===== src/rtl/simon_pkg.sv =====
// Shared Simon game definitions: color encoding, sequencer FSM states and LFSR width.
package simon_pkg;

  typedef logic [1:0] color_t;

  localparam color_t COLOR_B = 2'b00;
  localparam color_t COLOR_G = 2'b01;
  localparam color_t COLOR_R = 2'b10;
  localparam color_t COLOR_Y = 2'b11;

  localparam int unsigned LFSR_W = 16;

  typedef enum logic [1:0] {
    ST_IDLE = 2'd0,
    ST_ON   = 2'd1,
    ST_OFF  = 2'd2
  } state_t;

  // Maps two random bits onto a named color.
  function automatic color_t to_color(input logic [1:0] bits);
    color_t c;
    unique case (bits)
      2'b00:   c = COLOR_B;
      2'b01:   c = COLOR_G;
      2'b10:   c = COLOR_R;
      default: c = COLOR_Y;
    endcase
    return c;
  endfunction

endpackage


===== src/rtl/simon_lfsr.sv =====
// Free-running 16-bit Fibonacci LFSR (taps 16,14,13,11) with synchronous seed load.
module simon_lfsr
  import simon_pkg::*;
#(
  parameter logic [LFSR_W-1:0] SEED = 16'hACE1
) (
  input  logic              clk,
  input  logic              reset,
  output logic [LFSR_W-1:0] state
);

  logic [LFSR_W-1:0] lfsr_q;
  logic [LFSR_W-1:0] lfsr_d;

  always_comb begin
    lfsr_d = {lfsr_q[LFSR_W-2:0], lfsr_q[15] ^ lfsr_q[13] ^ lfsr_q[12] ^ lfsr_q[10]};
  end

  always_ff @(posedge clk) begin
    if (reset) lfsr_q <= SEED;
    else       lfsr_q <= lfsr_d;
  end

  assign state = lfsr_q;

endmodule


===== src/rtl/simon_sequence_player.sv =====
// Stores the Simon color sequence, appends random colors and plays it back as timed color/go pulses.
module simon_sequence_player
  import simon_pkg::*;
#(
  parameter  int unsigned MAX_LEN   = 32,
  parameter  int unsigned ON_TICKS  = 25_000_000,
  parameter  int unsigned OFF_TICKS = 12_500_000,
  localparam int unsigned LW        = $clog2(MAX_LEN + 1)
) (
  input  logic          clk,
  input  logic          reset,
  input  logic          clear,
  input  logic          append,
  input  logic          start,
  input  logic [LW-1:0] rd_idx,
  output logic [1:0]    rd_color,
  output logic [1:0]    color,
  output logic          go,
  output logic          busy,
  output logic          done,
  output logic [LW-1:0] length,
  output logic          full
);

  localparam int unsigned AW       = $clog2(MAX_LEN);
  localparam int unsigned TICK_MAX = (ON_TICKS > OFF_TICKS) ? ON_TICKS : OFF_TICKS;
  localparam int unsigned TW       = (TICK_MAX > 1) ? $clog2(TICK_MAX) : 1;

  localparam logic [TW-1:0] ON_RELOAD  = TW'(ON_TICKS - 1);
  localparam logic [TW-1:0] OFF_RELOAD = TW'(OFF_TICKS - 1);
  localparam logic [LW-1:0] LEN_MAX    = LW'(MAX_LEN);

  logic [LFSR_W-1:0] lfsr_state;
  logic              unused_lfsr;
  color_t            new_color;
  logic              wr_en;

  state_t            state_q,  state_d;
  logic [AW-1:0]     idx_q,    idx_d;
  logic [TW-1:0]     timer_q,  timer_d;
  logic [LW-1:0]     length_q, length_d;
  logic              full_q,   full_d;
  color_t            color_q,  color_d;
  logic              go_q,     go_d;
  logic              busy_q,   busy_d;
  logic              done_q,   done_d;

  color_t            mem_q [MAX_LEN];

  simon_lfsr #(
    .SEED (16'hACE1)
  ) u_lfsr (
    .clk   (clk),
    .reset (reset),
    .state (lfsr_state)
  );

  assign new_color   = to_color(lfsr_state[1:0]);
  assign unused_lfsr = ^lfsr_state[LFSR_W-1:2];

  // Next-state, sequence bookkeeping and registered output values.
  always_comb begin
    state_d  = state_q;
    idx_d    = idx_q;
    timer_d  = timer_q;
    length_d = length_q;
    done_d   = 1'b0;
    wr_en    = 1'b0;

    unique case (state_q)
      ST_IDLE: begin
        if (clear) begin
          length_d = '0;
        end else if (append) begin
          if (!full_q) begin
            wr_en    = 1'b1;
            length_d = length_q + LW'(1);
          end
        end else if (start) begin
          if (length_q != '0) begin
            state_d = ST_ON;
            idx_d   = '0;
            timer_d = ON_RELOAD;
          end else begin
            done_d = 1'b1;
          end
        end
      end
      ST_ON: begin
        if (clear) begin
          state_d  = ST_IDLE;
          length_d = '0;
        end else if (timer_q == '0) begin
          state_d = ST_OFF;
          timer_d = OFF_RELOAD;
        end else begin
          timer_d = timer_q - TW'(1);
        end
      end
      ST_OFF: begin
        if (clear) begin
          state_d  = ST_IDLE;
          length_d = '0;
        end else if (timer_q == '0) begin
          if (LW'(idx_q) == length_q - LW'(1)) begin
            state_d = ST_IDLE;
            done_d  = 1'b1;
          end else begin
            state_d = ST_ON;
            idx_d   = idx_q + AW'(1);
            timer_d = ON_RELOAD;
          end
        end else begin
          timer_d = timer_q - TW'(1);
        end
      end
      default: begin
        state_d = ST_IDLE;
      end
    endcase

    full_d  = (length_d == LEN_MAX);
    go_d    = (state_d == ST_ON);
    busy_d  = (state_d != ST_IDLE);
    color_d = (state_d == ST_ON) ? mem_q[idx_d] : color_q;
  end

  always_ff @(posedge clk) begin
    if (reset) begin
      state_q  <= ST_IDLE;
      idx_q    <= '0;
      timer_q  <= '0;
      length_q <= '0;
      full_q   <= 1'b0;
      color_q  <= COLOR_B;
      go_q     <= 1'b0;
      busy_q   <= 1'b0;
      done_q   <= 1'b0;
    end else begin
      state_q  <= state_d;
      idx_q    <= idx_d;
      timer_q  <= timer_d;
      length_q <= length_d;
      full_q   <= full_d;
      color_q  <= color_d;
      go_q     <= go_d;
      busy_q   <= busy_d;
      done_q   <= done_d;
    end
  end

  // Sequence storage has no reset; only entries below length are ever observed.
  always_ff @(posedge clk) begin
    if (wr_en) mem_q[AW'(length_q)] <= new_color;
  end

  assign rd_color = (rd_idx < length_q) ? mem_q[AW'(rd_idx)] : COLOR_B;
  assign color    = color_q;
  assign go       = go_q;
  assign busy     = busy_q;
  assign done     = done_q;
  assign length   = length_q;
  assign full     = full_q;

endmodule


===== config.mk =====
export PLATFORM = ihp-sg13g2
export DESIGN_NAME = simon_sequence_player
export DESIGN_NICKNAME = d
export VERILOG_FILES = /design/src/rtl/simon_pkg.sv /design/src/rtl/simon_lfsr.sv /design/src/rtl/simon_sequence_player.sv
export SDC_FILE = /design/constraint.sdc
export NUM_CORES = 1
export LEC_CHECK = 0
export ABC_AREA = 1
export BUFFER_PORTS_ARGS = -buffer_cell sg13g2_buf_2
export CAP_MARGIN = 20
export CORE_UTILIZATION = 40
export DETAILED_ROUTE_END_ITERATION = 16
export PLACE_DENSITY = 0.58
export REMOVE_ABC_BUFFERS = 1
export SLEW_MARGIN = 20
export SYNTH_ARGS = -nofsm -noshare
export SYNTH_HDL_FRONTEND = slang
export SYNTH_HIERARCHICAL = 1
export SYNTH_SLANG_ARGS = --single-unit

===== constraint.sdc =====
create_clock -name clk -period 4.9 [get_ports clk]
set_input_delay 0.49 -clock clk [delete_from_list [all_inputs] [get_ports clk]]
set_output_delay 0.49 -clock clk [all_outputs]
set_load 0.02 [all_outputs]

===== ihp-sg13g2_excerpts/config.mk =====
# Excerpt of ihp-sg13g2/config.mk
# The design's config.mk overrides what is set with ?=.
export DONT_USE_CELLS += \
sg13g2_lgcp_1 \
sg13g2_sighold \
sg13g2_slgcp_1 \
sg13g2_dfrbp_2
export MIN_ROUTING_LAYER    ?= Metal2
export MAX_ROUTING_LAYER    ?= Metal5

===== ihp-sg13g2_excerpts/tech.lef =====
# Excerpt of ihp-sg13g2/lef/sg13g2_tech.lef
LAYER Metal2
  TYPE ROUTING ;
  DIRECTION VERTICAL ;
  PITCH 0.48 ;
  WIDTH 0.20 ;
END Metal2
LAYER Metal3
  TYPE ROUTING ;
  DIRECTION HORIZONTAL ;
  PITCH 0.42 ;
  WIDTH 0.20 ;
END Metal3
LAYER Metal4
  TYPE ROUTING ;
  DIRECTION VERTICAL ;
  PITCH 0.48 ;
  WIDTH 0.20 ;
END Metal4
LAYER Metal5
  TYPE ROUTING ;
  DIRECTION HORIZONTAL ;
  PITCH 0.42 ;
  WIDTH 0.20 ;
END Metal5
# Excerpt of ihp-sg13g2/lef/sg13g2_stdcell.lef
SITE CoreSite
  CLASS CORE ;
  SIZE 0.48 BY 3.78 ;
END CoreSite

===== ihp-sg13g2_excerpts/setRC.tcl =====
# Excerpt of ihp-sg13g2/setRC.tcl
# Resistance in kohm and capacitance in pF, per um of wire. Final timing uses extracted values instead.
set_layer_rc -layer Metal2 -resistance 2.53519E-03 -capacitance 1.69121E-04
set_layer_rc -layer Metal3 -resistance 1.54329E-03 -capacitance 1.82832E-04
set_layer_rc -layer Metal4 -resistance 6.31424E-04 -capacitance 1.66454E-04
set_layer_rc -layer Metal5 -resistance 6.84051E-04 -capacitance 8.57431E-05
set_wire_rc -signal -resistance 2.07259E-03 -capacitance 1.73072E-04
set_wire_rc -clock -resistance 2.48603E-03 -capacitance 1.44812E-04

===== ihp-sg13g2_excerpts/cells.lib =====
/* An excerpt, not the whole library; the values are those that the flow read. Cells: for some kinds
   of gate, the type with the most instances after synthesis (run 1). It also covers part of the
   worst setup path after layout (run 1). Some of that path's arcs have their delay table, in full.
   The other tables are samples, cut to their first index points. Everything else is left out. */
/* ihp-sg13g2/lib/sg13g2_stdcell_typ_1p20V_25C.lib */
library (sg13g2_stdcell_typ_1p20V_25C) {
  delay_model : table_lookup;
  capacitive_load_unit (1,pf);
  leakage_power_unit : "1pW";
  time_unit : "1ns";
  voltage_unit : "1V";
  input_threshold_pct_fall : 50;
  input_threshold_pct_rise : 50;
  nom_temperature : 25;
  nom_voltage : 1.2;
  output_threshold_pct_fall : 50;
  output_threshold_pct_rise : 50;
  slew_lower_threshold_pct_fall : 20;
  slew_lower_threshold_pct_rise : 20;
  slew_upper_threshold_pct_fall : 80;
  slew_upper_threshold_pct_rise : 80;
  operating_conditions (sg13g2_stdcell_typ_1p20V_25C) {
    process : 1;
    temperature : 25;
    voltage : 1.2;
  }
  lu_table_template (TIMING_DELAY_7x7ds1) {
    variable_1 : input_net_transition;
    variable_2 : total_output_net_capacitance;
  }
  power_lut_template (passive_POWER_7x1ds1) {
    variable_1 : input_transition_time;
  }
  cell (sg13g2_buf_1) {
    area : 7.2576;
    pin (X) {
      direction : "output";
      function : "A";
      timing () {
        related_pin : "A";
        timing_sense : positive_unate;
        timing_type : combinational;
        cell_fall (TIMING_DELAY_7x7ds1) {
          index_1 ("0.0186, 0.0966, 0.174, 0.3294, 0.6408, 1.263, 2.5074");
          index_2 ("0.001, 0.0234, 0.039, 0.0648, 0.108, 0.18, 0.3");
          values ( \
            "0.0526983, 0.107891, 0.142774, 0.200168, 0.296146, 0.455843, 0.722237", \
            "0.0854813, 0.142136, 0.177085, 0.234525, 0.330515, 0.491617, 0.756459", \
            "0.105421, 0.163464, 0.198522, 0.256115, 0.352066, 0.511884, 0.778005", \
            "0.132725, 0.194589, 0.229552, 0.287209, 0.383192, 0.54323, 0.809102", \
            "0.16867, 0.237272, 0.27227, 0.32979, 0.425438, 0.585066, 0.851331", \
            "0.212305, 0.292907, 0.329177, 0.387075, 0.482603, 0.641712, 0.908017", \
            "0.262584, 0.362418, 0.402889, 0.463657, 0.559591, 0.719389, 0.985341" \
          );
        }
      }
    }
    pin (A) {
      direction : "input";
      capacitance : 0.00226339;
    }
  }
  cell (sg13g2_dfrbpq_1) {
    area : 48.9888;
    cell_leakage_power : 510.516;
    pin (Q) {
      direction : "output";
      function : "IQ";
    }
    pin (CLK) {
      direction : "input";
      capacitance : 0.00276968;
      internal_power () {
        rise_power (passive_POWER_7x1ds1) {
          index_1 ("0.0186, 0.0966");
          values ( \
            "0.0110468, 0.0106605" \
          );
        }
      }
    }
    pin (D) {
      direction : "input";
      capacitance : 0.00141962;
    }
    pin (RESET_B) {
      direction : "input";
      capacitance : 0.00508666;
    }
    ff (IQ,IQN) {
      clear : "RESET_B'";
      clocked_on : "CLK";
      next_state : "D";
    }
  }
  cell (sg13g2_nand2_1) {
    area : 7.2576;
    cell_leakage_power : 81.2456;
    pin (Y) {
      direction : "output";
      function : "!(A*B)";
    }
    pin (A) {
      direction : "input";
      capacitance : 0.00288593;
    }
    pin (B) {
      direction : "input";
      capacitance : 0.00297812;
    }
  }
  cell (sg13g2_nand3_1) {
    area : 9.072;
    pin (Y) {
      direction : "output";
      function : "!(A*B*C)";
      timing () {
        related_pin : "C";
        timing_sense : negative_unate;
        timing_type : combinational;
        cell_rise (TIMING_DELAY_7x7ds1) {
          index_1 ("0.0186, 0.0966, 0.174, 0.3294, 0.6408, 1.263, 2.5074");
          index_2 ("0.001, 0.0234, 0.039, 0.0648, 0.108, 0.18, 0.3");
          values ( \
            "0.0313866, 0.0958941, 0.139441, 0.211636, 0.330721, 0.53022, 0.861751", \
            "0.0617536, 0.139592, 0.184045, 0.255866, 0.375537, 0.575159, 0.906614", \
            "0.0792797, 0.175198, 0.224006, 0.298042, 0.417999, 0.617091, 0.948859", \
            "0.102656, 0.231595, 0.291776, 0.376799, 0.503878, 0.705288, 1.03718", \
            "0.132787, 0.314283, 0.394878, 0.504831, 0.656829, 0.876483, 1.21634", \
            "0.167397, 0.421963, 0.536974, 0.685804, 0.887002, 1.15827, 1.54223", \
            "0.202573, 0.555001, 0.719473, 0.935239, 1.21367, 1.58174, 2.07117" \
          );
        }
      }
    }
    pin (A) {
      direction : "input";
      capacitance : 0.00287977;
    }
    pin (B) {
      direction : "input";
      capacitance : 0.00300949;
    }
    pin (C) {
      direction : "input";
      capacitance : 0.00297917;
    }
  }
  cell (sg13g2_nor2_1) {
    area : 7.2576;
    pin (Y) {
      direction : "output";
      function : "!(A+B)";
      timing () {
        related_pin : "A";
        timing_sense : negative_unate;
        timing_type : combinational;
        cell_rise (TIMING_DELAY_7x7ds1) {
          index_1 ("0.0186, 0.0966, 0.174, 0.3294, 0.6408, 1.263, 2.5074");
          index_2 ("0.001, 0.0234, 0.039, 0.0648, 0.108, 0.18, 0.3");
          values ( \
            "0.0419479, 0.172917, 0.262696, 0.410879, 0.65908, 1.07259, 1.76256", \
            "0.0656106, 0.20404, 0.294121, 0.442904, 0.691418, 1.10509, 1.79543", \
            "0.078468, 0.231196, 0.322426, 0.471306, 0.720053, 1.13415, 1.82326", \
            "0.0942048, 0.278964, 0.376611, 0.528871, 0.778382, 1.19248, 1.88214", \
            "0.113173, 0.354733, 0.468592, 0.635964, 0.89528, 1.31255, 2.0027", \
            "0.138483, 0.462657, 0.607311, 0.806095, 1.09842, 1.54006, 2.23976", \
            "0.171975, 0.607649, 0.801928, 1.06065, 1.41535, 1.92632, 2.68189" \
          );
        }
      }
    }
    pin (A) {
      direction : "input";
      capacitance : 0.00304068;
    }
    pin (B) {
      direction : "input";
      capacitance : 0.00291906;
    }
  }
  cell (sg13g2_o21ai_1) {
    area : 9.072;
    cell_leakage_power : 126.64;
    pin (Y) {
      direction : "output";
      function : "!((A1+A2)*B1)";
    }
    pin (A1) {
      direction : "input";
      capacitance : 0.00337155;
    }
    pin (A2) {
      direction : "input";
      capacitance : 0.0033406;
    }
    pin (B1) {
      direction : "input";
      capacitance : 0.00320963;
    }
  }
}

**Word-level counts from Yosys, hierarchy flattened**

Memory sizes are Yosys's and may differ from the RTL's. A register that Yosys moved wholly into a read port is not among the register bits.
Index checks and enable logic that the tools add are counted.

- Output and inout port bits: 14
- Memories: 1
- Register bits: 58
- Logic and storage cells: 89
- RAM bits: 64
- Bits of input ports: 11

- Order comparisons: 1
- Reduce and logical (&&, ||, !) cells: 8
- Bitwise logic cells: 3
- Multiplexer cells: 49
- Add/subtract/negate cells: 4
- Equality and inequality tests: 14

Memories:

| name | depth | width | rd ports | clocked after Yosys merged registers in | write ports | line | RTL |
|---|---|---|---|---|---|---|---|
| mem_q | 32 | 2 | 2 | 1 | 1 | simon_sequence_player.sv:48 | `color_t mem_q [MAX_LEN];` |

Operator list:

| operator | number |
|---|---|
| 2-to-1 mux 25 bit | 9 |
| one-hot mux 25 bit (3 select lines) | 1 |
| 2-to-1 mux 5 bit | 7 |
| logical NOT 25 bit | 1 |
| subtractor 25 x 1 -> 25 bit, second input constant | 1 |
| 2-to-1 mux 6 bit | 4 |
| 2-to-1 mux 2 bit | 9 |
| 2-to-1 mux 1 bit | 14 |
| != test 2 bit, second input constant | 6 |
| one-hot mux 2 bit (3 select lines) | 2 |
| one-hot mux 6 bit (2 select lines) | 1 |
| one-hot mux 5 bit (2 select lines) | 1 |
| AND reduction 8 bit | 1 |
| adder 6 x 1 -> 6 bit, second input constant | 1 |
| equality test 2 x 1 -> 1 bit, second input constant | 3 |
| equality test 5 x 6 -> 1 bit | 1 |
| equality test 6 bit, second input constant | 1 |
| less-than comparator 6 bit | 1 |
| nonzero test 6 bit | 1 |
| subtractor 6 x 1 -> 6 bit, second input constant | 1 |
| adder 5 x 1 -> 5 bit, second input constant | 1 |
| equality test 2 bit, second input constant | 2 |
| logical NOT 2 bit | 2 |
| != test 3 bit, second input constant | 1 |
| 5 further kinds | 7 |

**Longest topological paths before layout**

Gate-level depths: netlist (run 1).

- Depth after elaboration: 7
- Mapped depth: 25
- Gate-level depth less buffers: 23

**Cells and area by module**

Netlist (run 1), hierarchy kept.

Modules (own cells, without submodules):

| module | area each (µm²) | seq. area each (µm²) | cells an instance | instances |
|---|---|---|---|---|
| simon_sequence_player | 11757.0 | 5241.8 | 898 | 1 |
| simon_lfsr | 1152.1 | 783.8 | 56 | 1 |

**Least setup slack after synthesis (run 1)**

OpenSTA, ideal clock, no wires.

- Kind: flip-flop to flip-flop
- Start point: reg length_q[1] (netlist: length[1])
- End point: reg color_q[0] (netlist: color[0]), read port of mem_q
- Path slack: 2.995 ns
- Data required time: 4.781 ns
- Buffers on the path: 4
- Arrival: 1.786 ns
- Stages on the path, launching flop included: 23
- Setup time: 0.119 ns
- Path through: dfrbpq_1 -> buf_8 -> nor2_1 -> nand3_1 -> buf_2 -> nand2_1 -> nand2_1 -> nand2_1 -> nand2_1 -> nor2_1 -> nor2b_2 -> nand2_1 -> nand2_1 -> a22oi_1 -> buf_2 -> inv_1 -> buf_2 -> nand3_1 -> nand3_1 -> nand3_1 -> nand3_1 -> nand2_1 -> nand2_1

- Word-level cells in the longest chain between the ends: 7
- Elaborated cells between the ends (all ways): 20

Ends and longest elaborated chain:

| element | line | RTL |
|---|---|---|
| start: declaration | simon_sequence_player.sv:41 | `logic [LW-1:0] length_q, length_d;` |
| start signal: assignment | simon_sequence_player.sv:143 | `length_q <= length_d;` |
| subtractor 6 x 1 -> 6 bit / nonzero test 6 bit (equally long branches) | simon_sequence_player.sv:105, simon_sequence_player.sv:80 |  |
| equality test 5 x 6 -> 1 bit / 2-to-1 mux 2 bit (equally long branches) | simon_sequence_player.sv:105, simon_sequence_player.sv:80 |  |
| 2-to-1 mux 1 bit / 2-to-1 mux 2 bit (equally long branches) | simon_sequence_player.sv:105, simon_sequence_player.sv:79 |  |
| 2-to-1 mux 2 bit, on equally long branches | simon_sequence_player.sv:104, simon_sequence_player.sv:74 |  |
| 2-to-1 mux 2 bit, on equally long branches | simon_sequence_player.sv:101, simon_sequence_player.sv:72 |  |
| one-hot mux 2 bit (3 select lines) | simon_sequence_player.sv:70 | `unique case (state_q)` |
| equality test 2 x 1 -> 1 bit | simon_sequence_player.sv:125 | `color_d = (state_d == ST_ON) ? mem_q[idx_d] : color_q;` |
| end: declaration | simon_sequence_player.sv:43 | `color_t color_q, color_d;` |

Parallel ways exist; a longest one is shown, timed or not.
A chain may end at the register's enable or synchronous reset.

**Worst setup path in the final report (run 1)**

Ends and elaborated chain as after synthesis.

**Use of the excerpt's cells after synthesis (run 1)**

Cells by type:

| cell type | number | total area (µm²) |
|---|---|---|
| nand2_1 | 218 | 1582.2 |
| dfrbpq_1 | 123 | 6025.6 |
| o21ai_1 | 113 | 1025.1 |
| nand3_1 | 109 | 988.8 |
| nor2_1 | 76 | 551.6 |
| buf_1 | 43 | 312.1 |
| other types (26) | 272 | 2423.8 |
| total | 954 | 12909.2 |

**Worst setup path after layout (run 1), arc by arc**

Loads are pin plus wire capacitance. Wire resistance can move a delay away from a plain table lookup.

- Kind: flip-flop to flip-flop
- Clock arrival at the launching flip-flop: 0.3634 ns

Arc by arc:

| cell type | arc | transitions | wire delay to the input (ns) | input slew (ns) | fanout | output load (pF) | arc delay (ns) |
|---|---|---|---|---|---|---|---|
| dfrbpq_1 | CLK->Q | rise->fall | 0.0000 | 0.0240 | 8 | 0.0392 | 0.2464 |
| nor2_1 | A->Y | fall->rise | 0.0007 | 0.1252 | 4 | 0.0174 | 0.1754 |
| nand3_1 | A->Y | rise->fall | 0.0002 | 0.1679 | 5 | 0.0202 | 0.2259 |
| nand2_1 | B->Y | fall->rise | 0.0002 | 0.2035 | 1 | 0.0042 | 0.0850 |
| nand2_1 | A->Y | rise->fall | 0.0000 | 0.0628 | 1 | 0.0035 | 0.0547 |
| nand2_1 | A->Y | fall->rise | 0.0000 | 0.0395 | 1 | 0.0042 | 0.0382 |
| nand2_1 | A->Y | rise->fall | 0.0000 | 0.0377 | 1 | 0.0036 | 0.0470 |
| nor2_1 | B->Y | fall->rise | 0.0000 | 0.0352 | 3 | 0.0155 | 0.1277 |
| nor2b_2 | A->Y | rise->fall | 0.0001 | 0.1427 | 6 | 0.0232 | 0.0925 |
| nand2_1 | A->Y | fall->rise | 0.0003 | 0.0673 | 1 | 0.0036 | 0.0450 |
| nand2_1 | A->Y | rise->fall | 0.0000 | 0.0343 | 2 | 0.0110 | 0.0785 |
| a22oi_1 | B2->Y | fall->rise | 0.0001 | 0.1006 | 8 | 0.0425 | 0.3280 |
| inv_1 | A->Y | rise->fall | 0.0010 | 0.3786 | 8 | 0.0406 | 0.2799 |
| buf_1 | A->X | fall->fall | 0.0005 | 0.2002 | 8 | 0.0334 | 0.1908 |
| nand3_1 | C->Y | fall->rise | 0.0006 | 0.1104 | 1 | 0.0053 | 0.0805 |
| nand3_1 | B->Y | rise->fall | 0.0000 | 0.0574 | 1 | 0.0037 | 0.0830 |
| nand3_1 | B->Y | fall->rise | 0.0000 | 0.0652 | 1 | 0.0042 | 0.0565 |
| nand3_1 | B->Y | rise->fall | 0.0000 | 0.0594 | 1 | 0.0057 | 0.0962 |
| nand2_1 | B->Y | fall->rise | 0.0001 | 0.0972 | 1 | 0.0041 | 0.0637 |
| nand2_1 | A->Y | rise->fall | 0.0000 | 0.0449 | 1 | 0.0019 | 0.0417 |

- Arrival: 2.8042 ns
- Data required time: 5.1518 ns
- Path slack: 2.3475 ns

==> metrics.txt, run 1 <==
# TYPE chip_impl_metric gauge
chip_impl_metric{name="htreeDepth",unit=""} 5
chip_impl_metric{name="num_cts_buffers",unit=""} 49
chip_impl_metric{name="postCtsResizedCells",unit=""} 0
chip_impl_metric{name="gpl.final_weighted_congestion",unit=""} 0.4852
chip_impl_metric{name="grt_pass1_vias",unit=""} 6460
chip_impl_metric{name="die-area",unit="mm^2"} 0.04579
chip_impl_metric{name="drv_fanout",unit=""} 1
chip_impl_metric{name="area_delta_synth_final",unit="%"} 19.59
chip_impl_metric{name="slew_headroom",unit="%"} 55.48
chip_impl_metric{name="drv_slew",unit=""} 0
chip_impl_metric{name="wl_metal3",unit="mm"} 12.45
chip_impl_info{name="min_from",value="u_lfsr/state[3]"} 1
chip_impl_metric{name="routed_wire_length_per_instance",unit="um"} 23.09
chip_impl_info{name="setup.worst_path.end_class",value="flip-flop"} 1
chip_impl_metric{name="worst_case_reg_to_reg_path_depth",unit=""} 19
chip_impl_metric{name="postCtsHoldBufs",unit=""} 0
chip_impl_metric{name="antenna_left",unit=""} 0
chip_impl_info{name="timing.rr.end",value="color[0]"} 1
chip_impl_metric{name="cts.sinks",unit=""} 123
chip_impl_metric{name="die_height",unit="um"} 214.0
chip_impl_metric{name="tap_cells",unit=""} 0
chip_impl_metric{name="grt.overflow.total",unit=""} 0
chip_impl_metric{name="cts.repair_timing.setup_buffer_count",unit=""} 0
chip_impl_metric{name="hold_slack",unit="ns"} 0.2537
chip_impl_metric{name="clk-insertion-delay-late",unit="ns"} 0.37
chip_impl_metric{name="min_period",unit="ns"} 2.552
chip_impl_metric{name="drc",unit=""} 0
chip_impl_metric{name="floorplan.initialDensity",unit="%"} 41.28
chip_impl_metric{name="num_vias",unit=""} 6510
chip_impl_info{name="cts_root_buffer",value="buf_8"} 1
chip_impl_metric{name="layout-drive-gt1-share",unit="%"} 7.895
chip_impl_metric{name="design.final.nets",unit=""} 1148
chip_impl_metric{name="cts_max_path_buffers",unit=""} 3
chip_impl_info{name="cpMostUsedCell",value="nand2_1"} 1
chip_impl_metric{name="syn_avg_cell_area",unit="um^2"} 13.62
chip_impl_metric{name="worst-path-max-fanout",unit=""} 8
chip_impl_info{name="status",value="finished, violations left"} 1
chip_impl_info{name="clock_tree_from_tritoncts",value="built"} 1
chip_impl_metric{name="wire_length_of_the_first_global_routing_pass",unit="mm"} 41.34
chip_impl_metric{name="filler_cell_count",unit=""} 1904
chip_impl_metric{name="top_level_ports",unit=""} 25
chip_impl_metric{name="hold-path-cell-count",unit=""} 1
chip_impl_metric{name="n_antenna_cell",unit=""} 0
chip_impl_metric{name="metal4RoutedLength",unit="um"} 786
chip_impl_info{name="min_delay_worst_endpoint",value="u_lfsr/state[4]"} 1
chip_impl_info{name="ws_path_type",value="flip-flop to flip-flop"} 1
chip_impl_metric{name="vdd.ir_drop.worst",unit="mV"} 3.481
chip_impl_metric{name="clk_pin_slew_worst_paths",unit="ns"} 0.03
chip_impl_metric{name="drt_pass1_iterations",unit=""} 5
chip_impl_metric{name="hpwl",unit="mm"} 20.32
chip_impl_info{name="routed.top_layer",value="Metal5"} 1
chip_impl_info{name="cp_slowest_cell",value="a22oi_1"} 1
chip_impl_metric{name="cell_area_after_technology_mapping",unit="mm^2"} 0.01282
chip_impl_metric{name="max-cap-violations",unit=""} 0
chip_impl_info{name="grt_setup_unrepaired",value="no"} 1
chip_impl_metric{name="hold_violations",unit=""} 0
chip_impl_metric{name="worst_pin_slew",unit="ns"} 1.116
chip_impl_metric{name="power-per-cell-area",unit="mW/mm^2"} 187.4
chip_impl_metric{name="gate_count_post_synth",unit=""} 941
chip_impl_metric{name="critPathMaxStageDelay",unit="ns"} 0.33
chip_impl_metric{name="antenna_found_initial",unit=""} 0
chip_impl_info{name="failed_checks",value="max-fanout violations"} 1
chip_impl_metric{name="placement_row_count",unit=""} 46
chip_impl_info{name="r2r-start",value="length[1]"} 1
chip_impl_metric{name="drt-initial-drc-count",unit=""} 324
chip_impl_info{name="worstPathCellList",value="nor2_1 > nand3_1 > nand2_1 > nand2_1 > nand2_1 > nand2_1 > nor2_1 > nor2b_2 > nand2_1 > nand2_1 > a22oi_1 > inv_1 > buf_1 > nand3_1 > nand3_1 > nand3_1 > nand3_1 > nand2_1 > nand2_1"} 1
chip_impl_info{name="critPathLaunchType",value="flip-flop"} 1
chip_impl_metric{name="io_buffers",unit=""} 24
chip_impl_metric{name="timing.fmax",unit="GHz"} 0.3918
chip_impl_metric{name="vias_per_inst",unit=""} 5.711
chip_impl_metric{name="global_route.usage.total",unit="%"} 7.893
chip_impl_metric{name="p_leak",unit="nW"} 1043
chip_impl_info{name="hold_path_class",value="flip-flop to flip-flop"} 1
chip_impl_metric{name="drt-total-wl",unit="mm"} 26.32
chip_impl_metric{name="die_width",unit="um"} 214.0
chip_impl_metric{name="setup.reg_to_reg.worst_slack",unit="ns"} 2.35
chip_impl_metric{name="required",unit="ns"} 5.15
chip_impl_metric{name="crit_arrival",unit="ns"} 2.80
chip_impl_metric{name="fin_setup_tns",unit="ns"} 0
chip_impl_metric{name="worst_clock_skew",unit="ns"} 0.006577
chip_impl_metric{name="route.layer.metal2.wl",unit="mm"} 13.02
chip_impl_metric{name="final_worst_path_cycle_share",unit="%"} 52.09
chip_impl_metric{name="grt_max_degree",unit=""} 17
chip_impl_metric{name="ys_warn_count",unit=""} 4
chip_impl_metric{name="design.core.area",unit="mm^2"} 0.03105
chip_impl_metric{name="finalSetupViolCount",unit=""} 0
[layout make-up]
cell class | instances | area [um^2] | area share, %
clock inverter | 5 | 27.22 | 0.1776
sequential | 123 | 6026 | 39.32
inverter | 90 | 500.8 | 3.267
tie | 123 | 892.7 | 5.825
timing repair buffer | 69 | 544.3 | 3.552
multi-input combinational | 681 | 5831 | 38.05
clock buffer | 49 | 1504 | 9.814
[power by group]
part           internal, W  switching, W
sequential         0.00138     0.0000101
clock             0.000969      0.000385
combinational    0.0000379     0.0000875
total              0.00239      0.000483
[metal layers]
metal | vias to the layer above | GRT usage (%)
Metal2 | 2911 | 18.20
Metal4 | 5 | 0.09644
Metal3 | 146 | 13.68
Metal5 | - | 0
Metal1 | 3448 | -
[state kept, by name (all words and copies together), names as in the netlist]
| signal | flops |
|---|---|
| u_lfsr/state | 16 |
| timer_q | 25 |
| state_q | 2 |
| mem_q | 64 |
| length | 6 |
| done | 1 |
| idx_q | 5 |
| full | 1 |
| color | 2 |
| busy | 1 |
[worst max path at each step]
stage | from | slack [ns] | endpoint | depth (start not counted)
2_1_floorplan | length[2] | 2.64 | color[1] | 19
3_5_place_dp | length[1] | 2.36 | color[1] | 19
6_report | length[1] | 2.35 | color[0] | 19
4_1_cts | length[1] | 2.35 | color[0] | 19
5_1_grt | length[1] | 1.99 | color[0] | 19
3_3_place_gp | length[1] | 2.41 | color[0] | 19
[per-stage QoR]
stage	worst slack, ns	total power (W)	cell area, um^2	util [%]	instances
floorplan	2.642	0.001479	13250	-	1017
global placement	2.415	0.001527	13790	44.43	1086
detailed placement	2.355	0.001527	13790	44.43	1086
CTS	2.353	0.002887	15330	49.36	1140
global route	1.989	0.002957	15330	49.36	1140
finish	2.348	0.002873	15330	49.36	1140
[critical path: cells and delay by family (launching register included)]
| family | cells | cell delay (ns) |
|---|---|---|
| flip-flops | 1 | 0.25 |
| AO/OA/AOI/OAI | 1 | 0.33 |
| AND/OR/NAND/NOR | 16 | 1.41 |
| buffers and inverters | 2 | 0.47 |
[cells in the final DEF (no fill, tap or decap), drive strengths merged]
cell	n
nor2b	12
tiehi	123
a221oi	2
buf	118
o21ai	113
nand2b	26
nand3b	3
nand3	109
a21oi	65
and3	1
nor3	15
xnor2	9
a22oi	7
nand4	3
nor2	78
xor2	6
a21o	3
nor4	4
inv	95
and2	2
nand2	223
dfrbpq	123
Note: power is estimated with default switching activity, not from simulation.
==> inputs of run 2 (changes only) <==
- PLACE_DENSITY: 0.58 -> 0.6
- clock period: 4.9 -> 2.3 ns (I/O delays scaled with it)
==> run 2 against run 1 <==
Compared with the run above:
- the run still ends with max-fanout violations unresolved
- non-clock buffer count up 24
- clock-buffer cell count unchanged
- combinational power up 120%
- highest routed layer is now Metal4
==> metrics.txt, run 2 (synthesis gave the netlist of run 1 again) <==
# TYPE chip_impl_metric gauge
chip_impl_metric{name="power-per-cell-area",unit="mW/mm^2"} 394.0
chip_impl_metric{name="wire_length_of_the_first_global_routing_pass",unit="mm"} 41.33
chip_impl_metric{name="io_buffers",unit=""} 24
chip_impl_metric{name="design.core.area",unit="mm^2"} 0.03105
chip_impl_metric{name="postCtsHoldBufs",unit=""} 0
chip_impl_metric{name="floorplan.initialDensity",unit="%"} 41.28
chip_impl_metric{name="top_level_ports",unit=""} 25
chip_impl_metric{name="max-cap-violations",unit=""} 0
chip_impl_metric{name="clk_pin_slew_worst_paths",unit="ns"} 0.02
chip_impl_metric{name="hold_violations",unit=""} 0
chip_impl_info{name="clock_tree_from_tritoncts",value="built"} 1
chip_impl_info{name="setup.worst_path.end_class",value="flip-flop"} 1
chip_impl_metric{name="drt-initial-drc-count",unit=""} 341
chip_impl_metric{name="n_antenna_cell",unit=""} 0
chip_impl_info{name="ws_path_type",value="flip-flop to flip-flop"} 1
chip_impl_metric{name="die_width",unit="um"} 214.0
chip_impl_metric{name="die-area",unit="mm^2"} 0.04579
chip_impl_info{name="status",value="finished, violations left"} 1
chip_impl_metric{name="worst_case_reg_to_reg_path_depth",unit=""} 20
chip_impl_info{name="min_delay_worst_endpoint",value="state_q[1]"} 1
chip_impl_metric{name="vdd.ir_drop.worst",unit="mV"} 7.937
chip_impl_info{name="critPathLaunchType",value="flip-flop"} 1
chip_impl_metric{name="drt_pass1_iterations",unit=""} 4
chip_impl_metric{name="worst_pin_slew",unit="ns"} 0.3141
chip_impl_metric{name="required",unit="ns"} 2.55
chip_impl_metric{name="placedCellCount",unit=""} 1104
chip_impl_metric{name="min_period",unit="ns"} 2.095
chip_impl_metric{name="num_vias",unit=""} 6528
chip_impl_metric{name="grt_max_degree",unit=""} 17
chip_impl_metric{name="timing.fmax",unit="GHz"} 0.4774
chip_impl_info{name="cpMostUsedCell",value="nand3_1"} 1
chip_impl_metric{name="drv_fanout",unit=""} 1
chip_impl_metric{name="final_worst_path_cycle_share",unit="%"} 91.07
chip_impl_info{name="mostFrequentLayoutCells",value="217 x nand2_1, 123 x dfrbpq_1, 123 x tiehi"} 1
chip_impl_metric{name="drt-total-wl",unit="mm"} 26.35
chip_impl_metric{name="antenna_left",unit=""} 0
chip_impl_metric{name="drc",unit=""} 0
chip_impl_metric{name="worst-path-max-fanout",unit=""} 7
chip_impl_info{name="min_from",value="clear"} 1
chip_impl_metric{name="vias_per_inst",unit=""} 5.608
chip_impl_info{name="biggest_register",value="mem_q"} 1
chip_impl_metric{name="setup.reg_to_reg.worst_slack",unit="ns"} 0.21
chip_impl_metric{name="crit_arrival",unit="ns"} 2.34
chip_impl_metric{name="global_route.usage.total",unit="%"} 7.848
chip_impl_metric{name="grt_pass1_vias",unit=""} 6547
chip_impl_metric{name="route.layer.metal2.wl",unit="mm"} 13.63
chip_impl_metric{name="tap_cells",unit=""} 0
chip_impl_metric{name="grt.overflow.total",unit=""} 0
chip_impl_metric{name="final-instance-count-excl-fill",unit=""} 1164
chip_impl_metric{name="hold-path-cell-count",unit=""} 2
chip_impl_metric{name="finalSetupViolCount",unit=""} 0
chip_impl_info{name="most_common_cell_after_layout_fill_and_taps_aside",value="nand2_1"} 1
chip_impl_metric{name="num_cts_buffers",unit=""} 49
chip_impl_metric{name="placement_row_count",unit=""} 46
chip_impl_info{name="cp_slowest_cell",value="dfrbpq_1"} 1
chip_impl_info{name="hold_path_class",value="primary input to flip-flop"} 1
chip_impl_metric{name="p_leak",unit="nW"} 1026
chip_impl_metric{name="cts.sinks",unit=""} 123
chip_impl_info{name="worstPathCellList",value="inv_2 > nand3b_1 > nor2b_2 > nand2b_2 > nor2b_2 > nand3_1 > buf_4 > nor3_2 > nand4_1 > buf_1 > nand3_1 > nand2_1 > buf_1 > nand2_1 > nand3_1 > nand3_1 > nand3_1 > a21oi_1 > nand2_1 > nand2_1"} 1
chip_impl_metric{name="design.final.nets",unit=""} 1172
chip_impl_metric{name="critPathMaxStageDelay",unit="ns"} 0.20
chip_impl_metric{name="drv_slew",unit=""} 0
chip_impl_metric{name="gpl.final_weighted_congestion",unit=""} 0.4698
chip_impl_metric{name="antenna_found_initial",unit=""} 0
chip_impl_metric{name="slew_headroom",unit="%"} 87.47
chip_impl_metric{name="clk-insertion-delay-late",unit="ns"} 0.37
chip_impl_info{name="failed_checks",value="max-fanout violations"} 1
chip_impl_metric{name="die_height",unit="um"} 214.0
chip_impl_metric{name="metal4RoutedLength",unit="um"} 671
chip_impl_metric{name="hpwl",unit="mm"} 20.37
chip_impl_metric{name="htreeDepth",unit=""} 5
chip_impl_info{name="cts_root_buffer",value="buf_8"} 1
chip_impl_info{name="timing.rr.end",value="color[0]"} 1
chip_impl_metric{name="routed_wire_length_per_instance",unit="um"} 22.64
chip_impl_metric{name="cts_max_path_buffers",unit=""} 3
chip_impl_metric{name="wl_metal3",unit="mm"} 12.05
chip_impl_metric{name="layout-drive-gt1-share",unit="%"} 8.763
chip_impl_metric{name="area_delta_synth_final",unit="%"} 21.36
chip_impl_metric{name="worst_clock_skew",unit="ns"} 0.006653
chip_impl_metric{name="hold_slack",unit="ns"} 0.06193
chip_impl_info{name="r2r-start",value="timer_q[0]"} 1
chip_impl_metric{name="largest_register_ffs",unit=""} 64
[run 2: through the flow]
stage	setup TNS [ns]	setup slack, ns	power, W	cell area [um^2]	util, %
final	0	0.2055	0.006128	15550	50.09
after global routing	-0.007013	-0.007013	0.006310	15550	50.09
after CTS	0	0.1027	0.006151	15480	49.86
after detailed placement	0	0.1256	0.003255	13950	44.93
after global placement	0	0.1398	0.003255	13950	44.93
after floorplan	0	0.04223	0.003151	13250	-
[run 2: repair_timing]
item	in CTS	in global routing
gates resized for setup	0	6
setup buffers	0	6
endpoints found under the setup margin	0	2
[run 2: worst max path at each step]
stage                           from       end  slack (ns)
after floorplan            length[2]  color[1]        0.04
after global placement    timer_q[0]  color[1]        0.14
after detailed placement  timer_q[0]  color[1]        0.13
after CTS                 timer_q[0]  color[1]        0.10
after global routing       length[2]  color[1]      -0.007
final                     timer_q[0]  color[0]        0.21
[run 2: layer usage]
| metal | vias up | track usage [%] | part of all wire (%) |
|---|---|---|---|
| Metal4 | 0 | 0.1254 | 2.5 |
| Metal3 | 131 | 13.16 | 46 |
| Metal1 | 3496 | - | - |
| Metal2 | 2901 | 18.62 | 52 |
| Metal5 | - | 0 | 0 |
[run 2: power breakdown]
group	switching [W]	internal (W)
clock network	0.000821	0.00206
registers	0.0000216	0.00294
logic	0.000187	0.0000885
total	0.00103	0.00510
[run 2: worst max-delay path, delay by kind of cell, from the launching register on]
| kind | cells | cell delay, ns |
|---|---|---|
| simple gates | 15 | 1.29 |
| flops | 1 | 0.20 |
| buf+inv | 4 | 0.41 |
| compound gates | 1 | 0.08 |
[run 2: layout make-up]
| cell class | instances | area [um^2] |
|---|---|---|
| clock buffer | 49 | 1504 |
| clock inverter | 5 | 27.22 |
| fill | 1929 | 15500 |
| inverter | 90 | 502.6 |
| multi-input combinational | 681 | 5850 |
| sequential | 123 | 6026 |
| tie | 123 | 892.7 |
| timing repair buffer | 93 | 751.2 |
==> inputs of run 3 (changes only) <==
- ABC_CLOCK_PERIOD_IN_PS: not set -> 2400
- PLACE_DENSITY: 0.6 -> 0.58
- REMOVE_ABC_BUFFERS: 1 -> not set
- clock period: 2.3 -> 2.4 ns (I/O delays scaled with it)
==> run 3 against run 2 <==
Compared with the run above:
- the run still ends with max-fanout violations unresolved
- largest power group unchanged
- cell count down 0.43%
- power down 4.5%
- largest cell class unchanged
- worst setup slack better by 0.020 ns
- global-route usage about the same
- via count shrank 0.34%
- clock power fell by 5%
- critical endpoint is now color[1]
- clock skew fell by 0.0015 ns
- clock-buffer cell count stayed put
==> metrics.txt, run 3 (synthesis gave the netlist of run 1 again) <==
# TYPE chip_impl_metric gauge
chip_impl_metric{name="vias_per_inst",unit=""} 5.613
chip_impl_metric{name="routed_wire_length_per_instance",unit="um"} 22.68
chip_impl_metric{name="worst-path-max-fanout",unit=""} 8
chip_impl_info{name="cpMostUsedCell",value="nand3_1"} 1
chip_impl_metric{name="drv_fanout",unit=""} 1
chip_impl_metric{name="drt_pass1_iterations",unit=""} 7
chip_impl_metric{name="io_buffers",unit=""} 24
chip_impl_metric{name="layout-drive-gt1-share",unit="%"} 8.197
chip_impl_info{name="status",value="finished, violations left"} 1
chip_impl_metric{name="floorplan.initialDensity",unit="%"} 41.28
chip_impl_info{name="hold_path_class",value="primary input to flip-flop"} 1
chip_impl_info{name="critPathTopFamily",value="simple AND/OR/NAND/NOR gates"} 1
chip_impl_metric{name="tap_cells",unit=""} 0
chip_impl_info{name="failed_checks",value="max-fanout violations"} 1
chip_impl_metric{name="n_antenna_cell",unit=""} 0
chip_impl_info{name="cp_slowest_cell",value="nand4_1"} 1
chip_impl_metric{name="fin_setup_tns",unit="ns"} 0
chip_impl_metric{name="final-instance-count-excl-fill",unit=""} 1159
chip_impl_metric{name="max-cap-violations",unit=""} 0
chip_impl_metric{name="buffers_plus_inverters_on_the_worst_setup_path",unit=""} 3
chip_impl_metric{name="global_route.usage.total",unit="%"} 7.889
chip_impl_info{name="critPathLaunchType",value="flip-flop"} 1
chip_impl_metric{name="critPathMaxStageDelay",unit="ns"} 0.20
chip_impl_info{name="clock_tree_from_tritoncts",value="built"} 1
chip_impl_metric{name="drt-initial-drc-count",unit=""} 332
chip_impl_metric{name="metal4RoutedLength",unit="um"} 819
chip_impl_metric{name="route.layer.metal2.wl",unit="mm"} 12.98
chip_impl_metric{name="design.core.area",unit="mm^2"} 0.03105
chip_impl_metric{name="p_leak",unit="nW"} 1042
chip_impl_metric{name="die_width",unit="um"} 214.0
chip_impl_metric{name="drt-total-wl",unit="mm"} 26.29
chip_impl_metric{name="clk-insertion-delay-late",unit="ns"} 0.37
chip_impl_metric{name="clk_pin_slew_worst_paths",unit="ns"} 0.02
chip_impl_metric{name="slew_headroom",unit="%"} 79.37
chip_impl_metric{name="drc",unit=""} 0
chip_impl_metric{name="cts.sinks",unit=""} 123
chip_impl_metric{name="hold_violations",unit=""} 0
chip_impl_metric{name="largest_register_ffs",unit=""} 64
chip_impl_metric{name="top_level_ports",unit=""} 25
chip_impl_metric{name="min_period",unit="ns"} 2.175
chip_impl_metric{name="wire_length_of_the_first_global_routing_pass",unit="mm"} 41.54
chip_impl_info{name="ws_path_type",value="flip-flop to flip-flop"} 1
chip_impl_metric{name="required",unit="ns"} 2.65
chip_impl_metric{name="finalSetupViolCount",unit=""} 0
chip_impl_metric{name="power",unit="W"} 0.005854
chip_impl_metric{name="placedCellCount",unit=""} 1104
chip_impl_metric{name="power-per-cell-area",unit="mW/mm^2"} 378.1
chip_impl_metric{name="worst_pin_slew",unit="ns"} 0.5174
chip_impl_metric{name="dp_slack",unit="ns"} 0.1966
chip_impl_metric{name="grt_pass1_vias",unit=""} 6556
chip_impl_metric{name="cts_max_path_buffers",unit=""} 3
chip_impl_metric{name="die-area",unit="mm^2"} 0.04579
chip_impl_metric{name="gpl.final_weighted_congestion",unit=""} 0.4624
chip_impl_metric{name="grt_max_degree",unit=""} 17
chip_impl_metric{name="area_delta_synth_final",unit="%"} 20.83
chip_impl_metric{name="design.final.nets",unit=""} 1167
chip_impl_info{name="cts_root_buffer",value="buf_8"} 1
chip_impl_info{name="grt_setup_unrepaired",value="no"} 1
chip_impl_metric{name="htreeDepth",unit=""} 5
chip_impl_info{name="biggest_register",value="mem_q"} 1
chip_impl_info{name="most_common_cell_after_layout_fill_and_taps_aside",value="nand2_1"} 1
chip_impl_metric{name="grt.overflow.total",unit=""} 0
chip_impl_info{name="mostFrequentLayoutCells",value="218 x nand2_1, 123 x dfrbpq_1, 123 x tiehi"} 1
chip_impl_metric{name="drv_slew",unit=""} 0
chip_impl_metric{name="vdd.ir_drop.worst",unit="mV"} 8.433
chip_impl_metric{name="crit_arrival",unit="ns"} 2.42
chip_impl_metric{name="antenna_found_initial",unit=""} 0
chip_impl_info{name="setup.worst_path.end_class",value="flip-flop"} 1
chip_impl_info{name="worstPathCellList",value="inv_2 > nand3b_1 > nor2b_2 > nand2b_2 > nor2b_2 > nand3_1 > buf_4 > nor3_2 > nand4_1 > nand3_1 > nand2_1 > buf_2 > nand2b_1 > nand3_1 > nand3_1 > nand3_1 > a21oi_1 > nand2_1 > nand2_1"} 1
chip_impl_metric{name="wl_metal3",unit="mm"} 12.46
chip_impl_metric{name="die_height",unit="um"} 214.0
chip_impl_metric{name="antenna_left",unit=""} 0
chip_impl_metric{name="num_vias",unit=""} 6506
chip_impl_metric{name="post-route-util",unit="%"} 49.87
chip_impl_metric{name="num_cts_buffers",unit=""} 49
chip_impl_metric{name="final.setup.worst_slack",unit="ns"} 0.2252
chip_impl_metric{name="placement_row_count",unit=""} 46
chip_impl_metric{name="timing.fmax",unit="GHz"} 0.4598
chip_impl_metric{name="hpwl",unit="mm"} 20.33
chip_impl_metric{name="final_worst_path_cycle_share",unit="%"} 90.62
chip_impl_metric{name="worst_clock_skew",unit="ns"} 0.005159
run 3: cell types whose count changed in the layout (fill, tap and decap cells not counted), moves of 2 or more:
cell    previous run  this run
buf_1             62        59
buf_2             29        27
nor2_1            74        76
nor2_2             4         2
run 3: layout make-up:
cell class,instances,area (um^2)
clock inverters,5,27.22
tie cells,123,892.7
clock buffers,49,1504
multi-input cells,681,5831
repair buffers,88,702.2
flip-flops and latches,123,6026
inverters,90,500.8
fillers,1870,15560
run 3: what timing repair did:
item                       CTS  global route
setup buffers                0             1
gates resized for setup      0             0
hold buffers                 0             0
setup endpoints to repair    0             2
hold endpoints to repair     0             0
run 3: metal layers:
metal / global-route usage, % / part of all wire (%)
Metal2: 18.14 / 49
Metal3: 13.78 / 47
Metal4: 0 / 3.1
Metal5: 0 / 0.12
run 3: per-stage QoR:
stage | area (um^2) | hold WS [ns]
2_1_floorplan | 13690 | 0.2450
3_3_place_gp | 13940 | 0.2481
3_5_place_dp | 13940 | 0.2533
4_1_cts | 15470 | 0.04352
5_1_grt | 15480 | 0.03896
6_report | 15480 | 0.06491
run 3: final timing paths:
check | start | to | slack, ns | depth (start not counted)
worst max-delay path | timer_q[0] | color[1] | 0.23 | 19
worst min-delay path | reset | timer_q[5] | 0.06 | 2
worst max register to register | timer_q[0] | color[1] | 0.23 | 19
worst min register to register | u_lfsr/state[11] | u_lfsr/state[12] | 0.26 | 1
run 3: power by group:
| part | total, W | switching, W | internal, W |
|---|---|---|---|
| combinational | 0.000260 | 0.000178 | 0.0000818 |
| sequential | 0.00284 | 0.0000211 | 0.00282 |
| clock | 0.00275 | 0.000773 | 0.00198 |
| total | 0.00585 | 0.000972 | 0.00488 |
